File: src/rtl/cpu_flags_if.sv
// cpu_flags_if: ALU flag loop, status load/write strobes and P-byte outputs of the 6502 status unit.
interface cpu_flags_if;
  logic       alu_cout, alu_zero, alu_sign, alu_ovf, alu_cin;
  logic [1:0] cin_sel;
  logic       sub_mode, upd_en, bit_load, p_load, flag_wr, flag_val, push_brk, insn_boundary;
  logic [3:0] upd_mask;
  logic [7:0] data_in, p_in, p_out;
  logic [2:0] flag_sel;
  logic       flag_c, flag_d, irq_mask;
  modport master (
    output alu_cout, alu_zero, alu_sign, alu_ovf, cin_sel, sub_mode, upd_en, upd_mask,
           bit_load, data_in, p_load, p_in, flag_wr, flag_sel, flag_val, push_brk, insn_boundary,
    input  alu_cin, p_out, flag_c, flag_d, irq_mask
  );
  modport slave (
    input  alu_cout, alu_zero, alu_sign, alu_ovf, cin_sel, sub_mode, upd_en, upd_mask,
           bit_load, data_in, p_load, p_in, flag_wr, flag_sel, flag_val, push_brk, insn_boundary,
    output alu_cin, p_out, flag_c, flag_d, irq_mask
  );
endinterface

File: src/rtl/cpu_flags.sv
// cpu_flags: 6502 P register closing the ALU flag loop, with PLP/SEx/CLx/BIT updates and delayed IRQ mask.
module cpu_flags (
  input logic        clk,
  input logic        reset,
  cpu_flags_if.slave bus
);
  logic c, z, i, d, v, n, irq_q;
  logic c_n, z_n, i_n, d_n, v_n, n_n;
  logic cv;
  // Only the highest-priority strobe takes effect; no per-bit merging between strobes.
  always_comb begin
    {n_n, v_n, d_n, i_n, z_n, c_n} = {n, v, d, i, z, c};
    if (bus.p_load) begin
      {n_n, v_n, d_n, i_n, z_n, c_n} = {bus.p_in[7:6], bus.p_in[3:0]};
    end else if (bus.flag_wr) begin
      c_n = bus.flag_sel == 3'd0 ? bus.flag_val : c;
      z_n = bus.flag_sel == 3'd1 ? bus.flag_val : z;
      i_n = bus.flag_sel == 3'd2 ? bus.flag_val : i;
      d_n = bus.flag_sel == 3'd3 ? bus.flag_val : d;
      v_n = bus.flag_sel == 3'd6 ? bus.flag_val : v;
      n_n = bus.flag_sel == 3'd7 ? bus.flag_val : n;
    end else if (bus.bit_load) begin
      n_n = bus.data_in[7];
      v_n = bus.data_in[6];
      z_n = bus.alu_zero;
    end else if (bus.upd_en) begin
      n_n = bus.upd_mask[3] ? bus.alu_sign : n;
      v_n = bus.upd_mask[2] ? bus.alu_ovf : v;
      z_n = bus.upd_mask[1] ? bus.alu_zero : z;
      c_n = bus.upd_mask[0] ? bus.alu_cout ^ bus.sub_mode : c;
    end
  end
  assign cv = bus.cin_sel == 2'b10 ? 1'b1 : (bus.cin_sel == 2'b00 ? c : 1'b0);
  assign bus.alu_cin  = cv ^ bus.sub_mode;
  assign bus.p_out    = {n, v, 1'b1, bus.push_brk, d, i, z, c};
  assign bus.flag_c   = c;
  assign bus.flag_d   = d;
  assign bus.irq_mask = irq_q;
  // irq_q samples the pre-update I, giving the one-instruction CLI/SEI/PLP latency.
  always_ff @(posedge clk or posedge reset) begin
    if (reset) begin
      {n, v, d, i, z, c} <= 6'b000100;
      irq_q <= 1'b1;
    end else begin
      {n, v, d, i, z, c} <= {n_n, v_n, d_n, i_n, z_n, c_n};
      if (bus.insn_boundary) irq_q <= i;
    end
  end
endmodule
File: src/flat_wrapper.sv
// flat-port wrapper written by rule: the top's interface ports become plain ports
module cpu_flags_flat 
  (clk, reset, bus_alu_cout, bus_alu_zero, bus_alu_sign, bus_alu_ovf, bus_cin_sel, bus_sub_mode, bus_upd_en, bus_upd_mask, bus_bit_load, bus_data_in, bus_p_load, bus_p_in, bus_flag_wr, bus_flag_sel, bus_flag_val, bus_push_brk, bus_insn_boundary, bus_alu_cin, bus_p_out, bus_flag_c, bus_flag_d, bus_irq_mask);
  cpu_flags_if bus_i ();
  input logic clk;
  input logic reset;
  input wire logic [$bits(bus_i.alu_cout)-1:0] bus_alu_cout;
  input wire logic [$bits(bus_i.alu_zero)-1:0] bus_alu_zero;
  input wire logic [$bits(bus_i.alu_sign)-1:0] bus_alu_sign;
  input wire logic [$bits(bus_i.alu_ovf)-1:0] bus_alu_ovf;
  input wire logic [$bits(bus_i.cin_sel)-1:0] bus_cin_sel;
  input wire logic [$bits(bus_i.sub_mode)-1:0] bus_sub_mode;
  input wire logic [$bits(bus_i.upd_en)-1:0] bus_upd_en;
  input wire logic [$bits(bus_i.upd_mask)-1:0] bus_upd_mask;
  input wire logic [$bits(bus_i.bit_load)-1:0] bus_bit_load;
  input wire logic [$bits(bus_i.data_in)-1:0] bus_data_in;
  input wire logic [$bits(bus_i.p_load)-1:0] bus_p_load;
  input wire logic [$bits(bus_i.p_in)-1:0] bus_p_in;
  input wire logic [$bits(bus_i.flag_wr)-1:0] bus_flag_wr;
  input wire logic [$bits(bus_i.flag_sel)-1:0] bus_flag_sel;
  input wire logic [$bits(bus_i.flag_val)-1:0] bus_flag_val;
  input wire logic [$bits(bus_i.push_brk)-1:0] bus_push_brk;
  input wire logic [$bits(bus_i.insn_boundary)-1:0] bus_insn_boundary;
  output wire logic [$bits(bus_i.alu_cin)-1:0] bus_alu_cin;
  output wire logic [$bits(bus_i.p_out)-1:0] bus_p_out;
  output wire logic [$bits(bus_i.flag_c)-1:0] bus_flag_c;
  output wire logic [$bits(bus_i.flag_d)-1:0] bus_flag_d;
  output wire logic [$bits(bus_i.irq_mask)-1:0] bus_irq_mask;
  assign bus_i.alu_cout = bus_alu_cout;
  assign bus_i.alu_zero = bus_alu_zero;
  assign bus_i.alu_sign = bus_alu_sign;
  assign bus_i.alu_ovf = bus_alu_ovf;
  assign bus_i.cin_sel = bus_cin_sel;
  assign bus_i.sub_mode = bus_sub_mode;
  assign bus_i.upd_en = bus_upd_en;
  assign bus_i.upd_mask = bus_upd_mask;
  assign bus_i.bit_load = bus_bit_load;
  assign bus_i.data_in = bus_data_in;
  assign bus_i.p_load = bus_p_load;
  assign bus_i.p_in = bus_p_in;
  assign bus_i.flag_wr = bus_flag_wr;
  assign bus_i.flag_sel = bus_flag_sel;
  assign bus_i.flag_val = bus_flag_val;
  assign bus_i.push_brk = bus_push_brk;
  assign bus_i.insn_boundary = bus_insn_boundary;
  assign bus_alu_cin = bus_i.alu_cin;
  assign bus_p_out = bus_i.p_out;
  assign bus_flag_c = bus_i.flag_c;
  assign bus_flag_d = bus_i.flag_d;
  assign bus_irq_mask = bus_i.irq_mask;
  cpu_flags u_core (.clk(clk), .reset(reset), .bus(bus_i));
endmodule
File: config.mk
export PLATFORM = asap7
export DESIGN_NAME = cpu_flags_flat
export DESIGN_NICKNAME = d
export VERILOG_FILES = /design/src/rtl/cpu_flags_if.sv /design/src/rtl/cpu_flags.sv /design/src/flat_wrapper.sv
export SDC_FILE = /design/constraint.sdc
export NUM_CORES = 1
export LEC_CHECK = 0
export BUFFER_PORTS_ARGS = -buffer_cell BUFx2_ASAP7_75t_R
export CAP_MARGIN = 40
export CORE_UTILIZATION = 45
export CORNER = BC
export DETAILED_ROUTE_END_ITERATION = 8
export PLACE_DENSITY = 0.8
export SYNTH_ARGS = -nofsm -noshare
export SYNTH_HDL_FRONTEND = slang
export SYNTH_SLANG_ARGS = --single-unit
export TNS_END_PERCENT = 50
File: constraint.sdc
# times in ps, capacitances in fF
create_clock -name clk -period 280 [get_ports clk]
set_input_delay 42 -clock clk [delete_from_list [all_inputs] [get_ports clk]]
set_output_delay 42 -clock clk [all_outputs]
set_load 0.5 [all_outputs]
Word-level counts from Yosys, hierarchy flattened. Index checks and enable logic that the tools add are counted.

Output and inout bits: 12. Logic and storage cells: 69. Input bits: 39. Register bits after elaboration: 7.

Equality and inequality tests: 11. Mux-type cells: 32. Bitwise gates (word level): 2. Reductions and logical operators: 17.

Operator list (count): $mux 1 (32); $reduce_bool 4->1 (4); $ne 3x2->1 const B (4); $reduce_and 3->1 (3); $eq 3x2->1 const B (2); $eq 3x3->1 const B (2); $reduce_bool 2->1 (3); $reduce_bool 3->1 (2); $reduce_and 2->1 (2); $reduce_and 4->1 (1); $eq 3x1->1 const B (1); $logic_not 3->1 (1); $ne 3x1->1 const B (1); $eq 2x2->1 const B (1); $logic_not 2->1 (1); $xor 1x1->1 (2).

Longest topological paths before layout. Gate-level depths: netlist of the first run.

Depth after elaboration: 6. Depth in mapped cells: 5. Mapped depth without buffers: 4.

Worst setup path before layout of the first run. Ideal clock, no wire load.

Kind: input -> register. From: input port bus_p_load. To: register u_core.v. Setup slack: 139.1 ps. Path buffers: 1. Library setup time: 14.6 ps. Arrival: 126.3 ps. Stages: 5. Required time: 265.4 ps. Path through: BUFx6f OR3x2 AOI21x1 OR2x2 OA21x2.

Longest elaborated chain between the ends: 2. Elaborated cells between the ends (all ways): 5. Those cells by class: eq/ne (1); mux (1); reduce/logical (3).

RTL lines: start: declaration (RTL line flat_wrapper.sv:17) `input wire logic [$bits(bus_i.p_load)-1:0] bus_p_load;`; $ne 3x2->1 (no line) or $reduce_bool 4->1 (tied branches); $reduce_and 3->1 (no line); end signal: assignment (RTL line cpu_flags.sv:45) `{n, v, d, i, z, c} <= {n_n, v_n, d_n, i_n, z_n, c_n};`; end: declaration (RTL line cpu_flags.sv:7) `logic c, z, i, d, v, n, irq_q;`.

Parallel ways exist; a longest one is shown, timed or not. A chain may end at the register's enable or synchronous reset.

Final worst setup path of the first run.
From: register u_core.c, in the netlist u_core.bus.flag_c. To: output port bus_alu_cin.

Longest elaborated chain between the ends: 3.

RTL lines: start: declaration (RTL line cpu_flags.sv:7); start signal: assignment (RTL line cpu_flags.sv:45); $mux 1 (2 in a row) (RTL line cpu_flags.sv:33) `assign cv = bus.cin_sel == 2'b10 ? 1'b1 : (bus.cin_sel == 2'b00 ? c : 1'b0);`; $xor 1x1->1 (RTL line cpu_flags.sv:34) `assign bus.alu_cin = cv ^ bus.sub_mode;`; end: declaration (RTL line flat_wrapper.sv:24) `output wire logic [$bits(bus_i.alu_cin)-1:0] bus_alu_cin;`.

No other way between the ends.

==> summary.md, run 1 <==
| Metric | Value |
|---|---|
| Buf/Inv on CP | `1` |
| Antenna diode count | `0` |
| Gate count after technology mapping | `91` |
| Clock network power share | `25.8%` |
| Most used DFF post-synth | `DFFASRHQNx1` |
| Area delta synth->final | `30.8%` |
| Core Area | `22.1 µm²` |
| Slack of the critical path | `107 ps` |
| Crit-path slowest cell | `DFFASRHQNx1` |
| FF+latch count, synth | `7` |
| Pre-antenna DRT Iters | `2` |
| Critical path required time | `238 ps` |
| Hold slack | `~23 ps` |
| Final GP Congestion | `0.467` |
| FMAX | `5780 MHz` |
| ANT nets after route | `0` |
| Avg Cell Area, Syn | `0.116 µm²` |
| Post-CTS Hold Buffers | `0` |
| Via density | `around 5.4` |
| Max Cap Viol | `0` |
| IO Port Bufs | `39` |
| RSZ-0062 raised after global routing | `false` |
| FF-to-FF End | `u_core.i` |
| Family with the most delay on the worst path | `flip-flops` |
| Slew margin rel. | `85.3%` |
| R2r setup slk | `177 ps` |
| Number of buffers added for setup after CTS | `0` |
| Vias in the first global route | `about 960` |
| Ports | `between 50 and 60` |
| Clk_skew | `0.00890 ps` |
| Setup TNS | `0 ps` |
| Status | `finished, final reports clean` |
| Max H-tree Level | `1` |
| Row cnt | `17` |
| CP Cell Sequence | `AO21x1 -> XNOR2x2 -> BUFx2` |
| Final Hold Viols | `0` |
| Post-route minimum period | `between 150 and 200 ps` |
| Setup WS pre-CTS | `115 ps` |
| Remaining global-route overflow | `0` |
| Total chip power | `0.127 mW` |
| Psw | `0.0405 mW` |
| Placed cells | `approximately 160` |
| Ys Warns | `1` |
| Final nets | `169` |
| Crit-path max FO | `3` |
| Combinational power share | `a little over two fifths` |
| Mapped cell area | `between 10 and 15 µm²` |
| DRT M2 WL | `between 70 and 80 µm` |
| Startpoint Class | `flip-flop` |
| Worst-skew pair later-pin latency | `between 20 and 30 ps` |
| Net switching share of the total power | `roughly a third` |
| Crit Path Class | `reg -> out` |
| Sequential fraction of the synthesis area | `25.0%` |
| Root Buffer | `BUFx2` |
| CTS Buf Count | `3` |
| CTS tree | `done` |
| R2R depth | `3` |
| CTS Buffer Depth | `2` |
| Final period utilization | `61.7%` |
| Layout cell share with drive strength beyond 1 | `55.8%` |
| Crit path launch | `u_core.bus.flag_c` |
| Routed wl M4 | `18 µm` |
| Die Wd | `6.85 µm` |
| Critical Path AT | `131 ps` |
| Die area | `47.0 µm²` |
| DP HPWL | `204 µm` |
| Clk slew on worst S/H paths | `11 ps` |
| Hold Crit Class | `in -> async` |
| Slowest Stage Delay on Critical Path | `between 40 and 50 ps` |
| Crit. End Element | `output pin` |
| Largest net degree at the start of global routing | `13` |
| First-pass GRT wire length | `377 µm` |
| Setup violations, final | `0` |
| Max-slew violations | `0` |
| LEAKAGE | `7.34 nW` |
| Worst-margin pin slew | `47.0 ps` |
| PD cells | `9190 nW/µm²` |
| Async set-reset flop share out of synthesis | `between 90% and 100%` |
| M3 WL | `105 µm` |
| Post-Layout Cell Count | `about 160` |
| Netlist cell types | `27` |
| Worst R2R Start | `u_core.i` |
| Initial cell density of the core | `between 40% and 50%` |
| Die H | `a little under 7 µm` |
| Initial drt markers | `30` |
| DRC Markers | `0` |
| CTS resizes | `0` |
| Via total after detailed routing | `877` |
| Pint | `0.0869 mW` |
| Clock sinks | `7` |
| WL/cell | `1.37 µm` |
| Sequential share of power | `32.4%` |
| Final wirelength | `224 µm` |
| Worst VDD drop | `0.00353 V` |
| Global Route Usage Sum | `6.11%` |
worst max-delay path by stage:
| stage | to | slack [ps] | cells past startpoint |
|---|---|---|---|
| detailed placement | u_core.v | 115 | 5 |
| CTS | bus_alu_cin | 107 | 3 |
| floorplan | u_core.v | 139 | 5 |
| global placement | u_core.v | 118 | 5 |
| finish | bus_alu_cin | 107 | 3 |
| global route | bus_alu_cin | 104 | 3 |
kinds of logic after synthesis:
family	share of synthesized area [%]
AO/OA/AOI/OAI	28.2
XOR/XNOR	3.03
buffers and inverters	18.6
flip-flops	25.0
other	0.413
AND/OR/NAND/NOR	24.8
cell type report:
type / instances / area (µm²)
sequential: 7 / 2.65
clock buffer: 4 / 0.292
timing repair buffer: 39 / 2.84
multi-input combinational: 55 / 5.93
tap: 34 / 0.991
tie: 8 / 0.350
fill: 147 / 8.19
inverter: 16 / 0.802
routing by layer:
layer	up-vias	share of wire [%]	GRT usage [%]
M4	24	8.0	1.72
M2	431	35	11.6
M5	0	9.4	4.38
M1	361	-	-
M6	0	0	0
M7	-	0	0
M3	61	47	12.2
power by group through the flow:
stage                     Clock, mW  Combinational (mW)  Sequential (mW)
final                        0.0329              0.0532           0.0413
after CTS                    0.0329              0.0536           0.0414
after floorplan                   0              0.0398           0.0415
after detailed placement          0              0.0536           0.0421
after global placement            0              0.0525           0.0420
after global routing         0.0338              0.0559           0.0417
Yosys cell counts, types with 2 or more instances:
library cell  count  area share [%]
NOR2x1            2             1.7
AOI21x1           3             3.3
INVx1            15             6.2
OA21x2            6             5.8
DFFASRHQNx1       7              25
XNOR2x2           2             3.0
OR3x1             3             2.5
BUFx2             8             5.5
AO21x1            6             5.0
AND2x2            5             4.1
OA211x2           4             4.4
NAND2x1           7             5.8
AO222x2           2             3.3
OAI21x1           2             2.2
OR2x2             4             3.3
BUFx6f            4             5.5
state kept, by name, summed over array words and instances, names as in the netlist:
signal and count:
u_core.i 1, u_core.bus.flag_c 1, u_core.z 1, u_core.bus.flag_d 1, u_core.bus.irq_mask 1, u_core.n 1, u_core.v 1
cell usage in the layout (no fill, tap or decap), drive strengths merged, types with 2 or more instances in the layout:
cell and instances:
AO21 7, DFFASRHQN 7, XNOR2 2, NAND2 8, OR2 4, OR3 4
AO222 2, AND2 5, TIEHI 8, OA211 4, NOR2 2, OAI21 2
BUF 43, OA21 6, AOI21 3, INV 16
metrics by stage:
| stage | util, % | area [µm²] |
|---|---|---|
| 3_3_place_gp | 61.5 | 13.6 |
| 5_1_grt | 62.9 | 13.9 |
| 6_report | 62.9 | 13.9 |
| 3_5_place_dp | 61.5 | 13.6 |
| 4_1_cts | 62.9 | 13.9 |
| 2_1_floorplan | - | 10.9 |
Note: power is estimated with default switching activity, not from simulation.
==> run 2: changes to the inputs <==
Settings changed: CORE_UTILIZATION 45 to 44, PLACE_DENSITY 0.8 to 0.78.
Clock period 280 ps to 163 ps, I/O delays scaled along.
==> run 2 against run 1 <==
Effect of this change: critical path depth unchanged; die area up 1.6%; final cell count unchanged; first-iteration DRC count down 80%; via count down 1.5%; global-route usage down 0.47 points; clock-buffer cell count unchanged; sequential cell count unchanged; critical endpoint unchanged; sequential power up 72%; hold slack worse by 17 ps.
==> summary.md, run 2 (synthesized netlist as in run 1, its figures left out) <==
| Metric | Value |
|---|---|
| Status | `finished, final reports clean` |
| PD cells | `15700 nW/µm²` |
| Hold Crit Class | `in -> async` |
| Remaining global-route overflow | `0` |
| Critical path required time | `139 ps` |
| R2r setup slk | `60 ps` |
| Final Util | `between 60% and 70%` |
| IO Port Bufs | `39` |
| Slowest Stage Delay on Critical Path | `between 40 and 50 ps` |
| Initial drt markers | `6` |
| Final wirelength | `216 µm` |
| Setup violations, final | `0` |
| Crit-path slowest cell | `DFFASRHQNx1` |
| Ports | `between 50 and 60` |
| Post-CTS Hold Buffers | `0` |
| LEAKAGE | `7.34 nW` |
| Total chip power | `approximately 0.22 mW` |
| Family with the most delay on the worst path | `flip-flops` |
| CP Cell Sequence | `AO21x1 -> XNOR2x2 -> BUFx2` |
| Initial cell density of the core | `between 40% and 50%` |
| Max H-tree Level | `1` |
| FF-to-FF End | `u_core.i` |
| Fillers | `149` |
| Post-route minimum period | `155 ps` |
| GR Util M4 | `1.63%` |
| Slew margin rel. | `85.0%` |
| Crit path launch | `u_core.bus.flag_c` |
| Final GP Congestion | `0.471` |
| Post-Layout Cell Count | `~160` |
| Setup TNS | `0 ps` |
| Critical Path AT | `131 ps` |
| Worst R2R Start | `u_core.i` |
| M2 Use GR | `around 11%` |
| Area delta synth->final | `30.8%` |
| Via total after detailed routing | `864` |
| Largest net degree at the start of global routing | `13` |
| FMAX | `6430 MHz` |
| DRC Markers | `0` |
| M3 Use GR | `10.5%` |
| Startpoint Class | `flip-flop` |
| Root Buffer | `BUFx2` |
| Crit-path max FO | `3` |
| Global Route Usage Sum | `roughly 5.6%` |
| Max-slew violations | `0` |
| Most common cell after layout, fill and taps aside | `BUFx2` |
| Crit Path Class | `reg -> out` |
| Vias in the first global route | `902` |
| CTS Buf Count | `3` |
| Most frequent cells in the layout | `43 x BUFx2, 15 x INVx1, 8 x TIEHIx1` |
| Final nets | `169` |
| Layout cell share with drive strength beyond 1 | `55.8%` |
| ANT nets after route | `0` |
| Worst-skew pair later-pin latency | `27 ps` |
| Die H | `around 6.9 µm` |
| Die Wd | `6.91 µm` |
| Final Hold Viols | `0` |
| WL/cell | `1.33 µm` |
| Final period utilization | `95.4%` |
| CTS Buffer Depth | `2` |
| Placed cells | `159` |
| GR peak layer | `M2` |
| Worst-margin pin slew | `48.0 ps` |
| Via density | `~5.3` |
| Core Area | `around 22 µm²` |
| DP HPWL | `roughly 200 µm` |
| Clk_skew | `about 0.0023 ps` |
| CTS resizes | `0` |
| Clock sinks | `7` |
| RSZ-0062 raised after global routing | `false` |
| Buf/Inv on CP | `1` |
| Pre-antenna DRT Iters | `2` |
| Row cnt | `17` |
| Number of buffers added for setup after CTS | `0` |
| R2R depth | `3` |
| Clk slew on worst S/H paths | `11 ps` |
| Antenna diode count | `0` |
| CTS tree | `done` |
| Worst VDD drop | `between 0.005 and 0.006 V` |
| Max Cap Viol | `0` |
| First-pass GRT wire length | `between 300 and 400 µm` |
| Die area | `47.7 µm²` |
| Crit. End Element | `output pin` |
==> run 2: worst max-delay path by stage <==
stage | depth (start not counted) | end
finish | 3 | bus_alu_cin
global route | 3 | bus_alu_cin
CTS | 3 | bus_alu_cin
detailed placement | 5 | u_core.v
global placement | 5 | u_core.v
floorplan | 5 | u_core.v
==> run 2: layer usage <==
layer / share of wire (%) / wire length (µm) / up-vias
M7: 0 / 0 / -
M5: 11 / 23 / 0
M1: - / - / 361
M6: 0 / 0 / 0
M4: 7.9 / 17 / 24
M2: 38 / 83 / 425
M3: 42 / 91 / 54
==> run 2: metrics by stage <==
step	instance area, µm²	hold slack, ps	worst slack (ps)
floorplan	10.9	21.8	39.6
global placement	13.6	32.9	18.6
detailed placement	13.6	34.0	16.8
CTS	13.9	6.13	7.42
global route	13.9	5.94	4.60
finish	13.9	6.08	7.54
==> run 2: final cells by class <==
type	count	area (µm²)	share of cell area [%]
well taps	34	0.991	7.15
multi-input cells	55	5.93	42.8
repair buffers	39	2.84	20.5
tie cells	8	0.350	2.52
inverters	16	0.802	5.78
clock buffers	4	0.292	2.10
flip-flops and latches	7	2.65	19.1
==> run 2: report_power, final <==
part | total (mW) | switching [mW] | internal [mW] | leakage, nW
Sequential | 0.0711 | 0.00604 | 0.0651 | 0.845
Combinational | 0.0910 | 0.0390 | 0.0520 | 6.32
Clock | 0.0563 | 0.0240 | 0.0323 | 0.174
Total | 0.218 | 0.0690 | 0.149 | 7.34
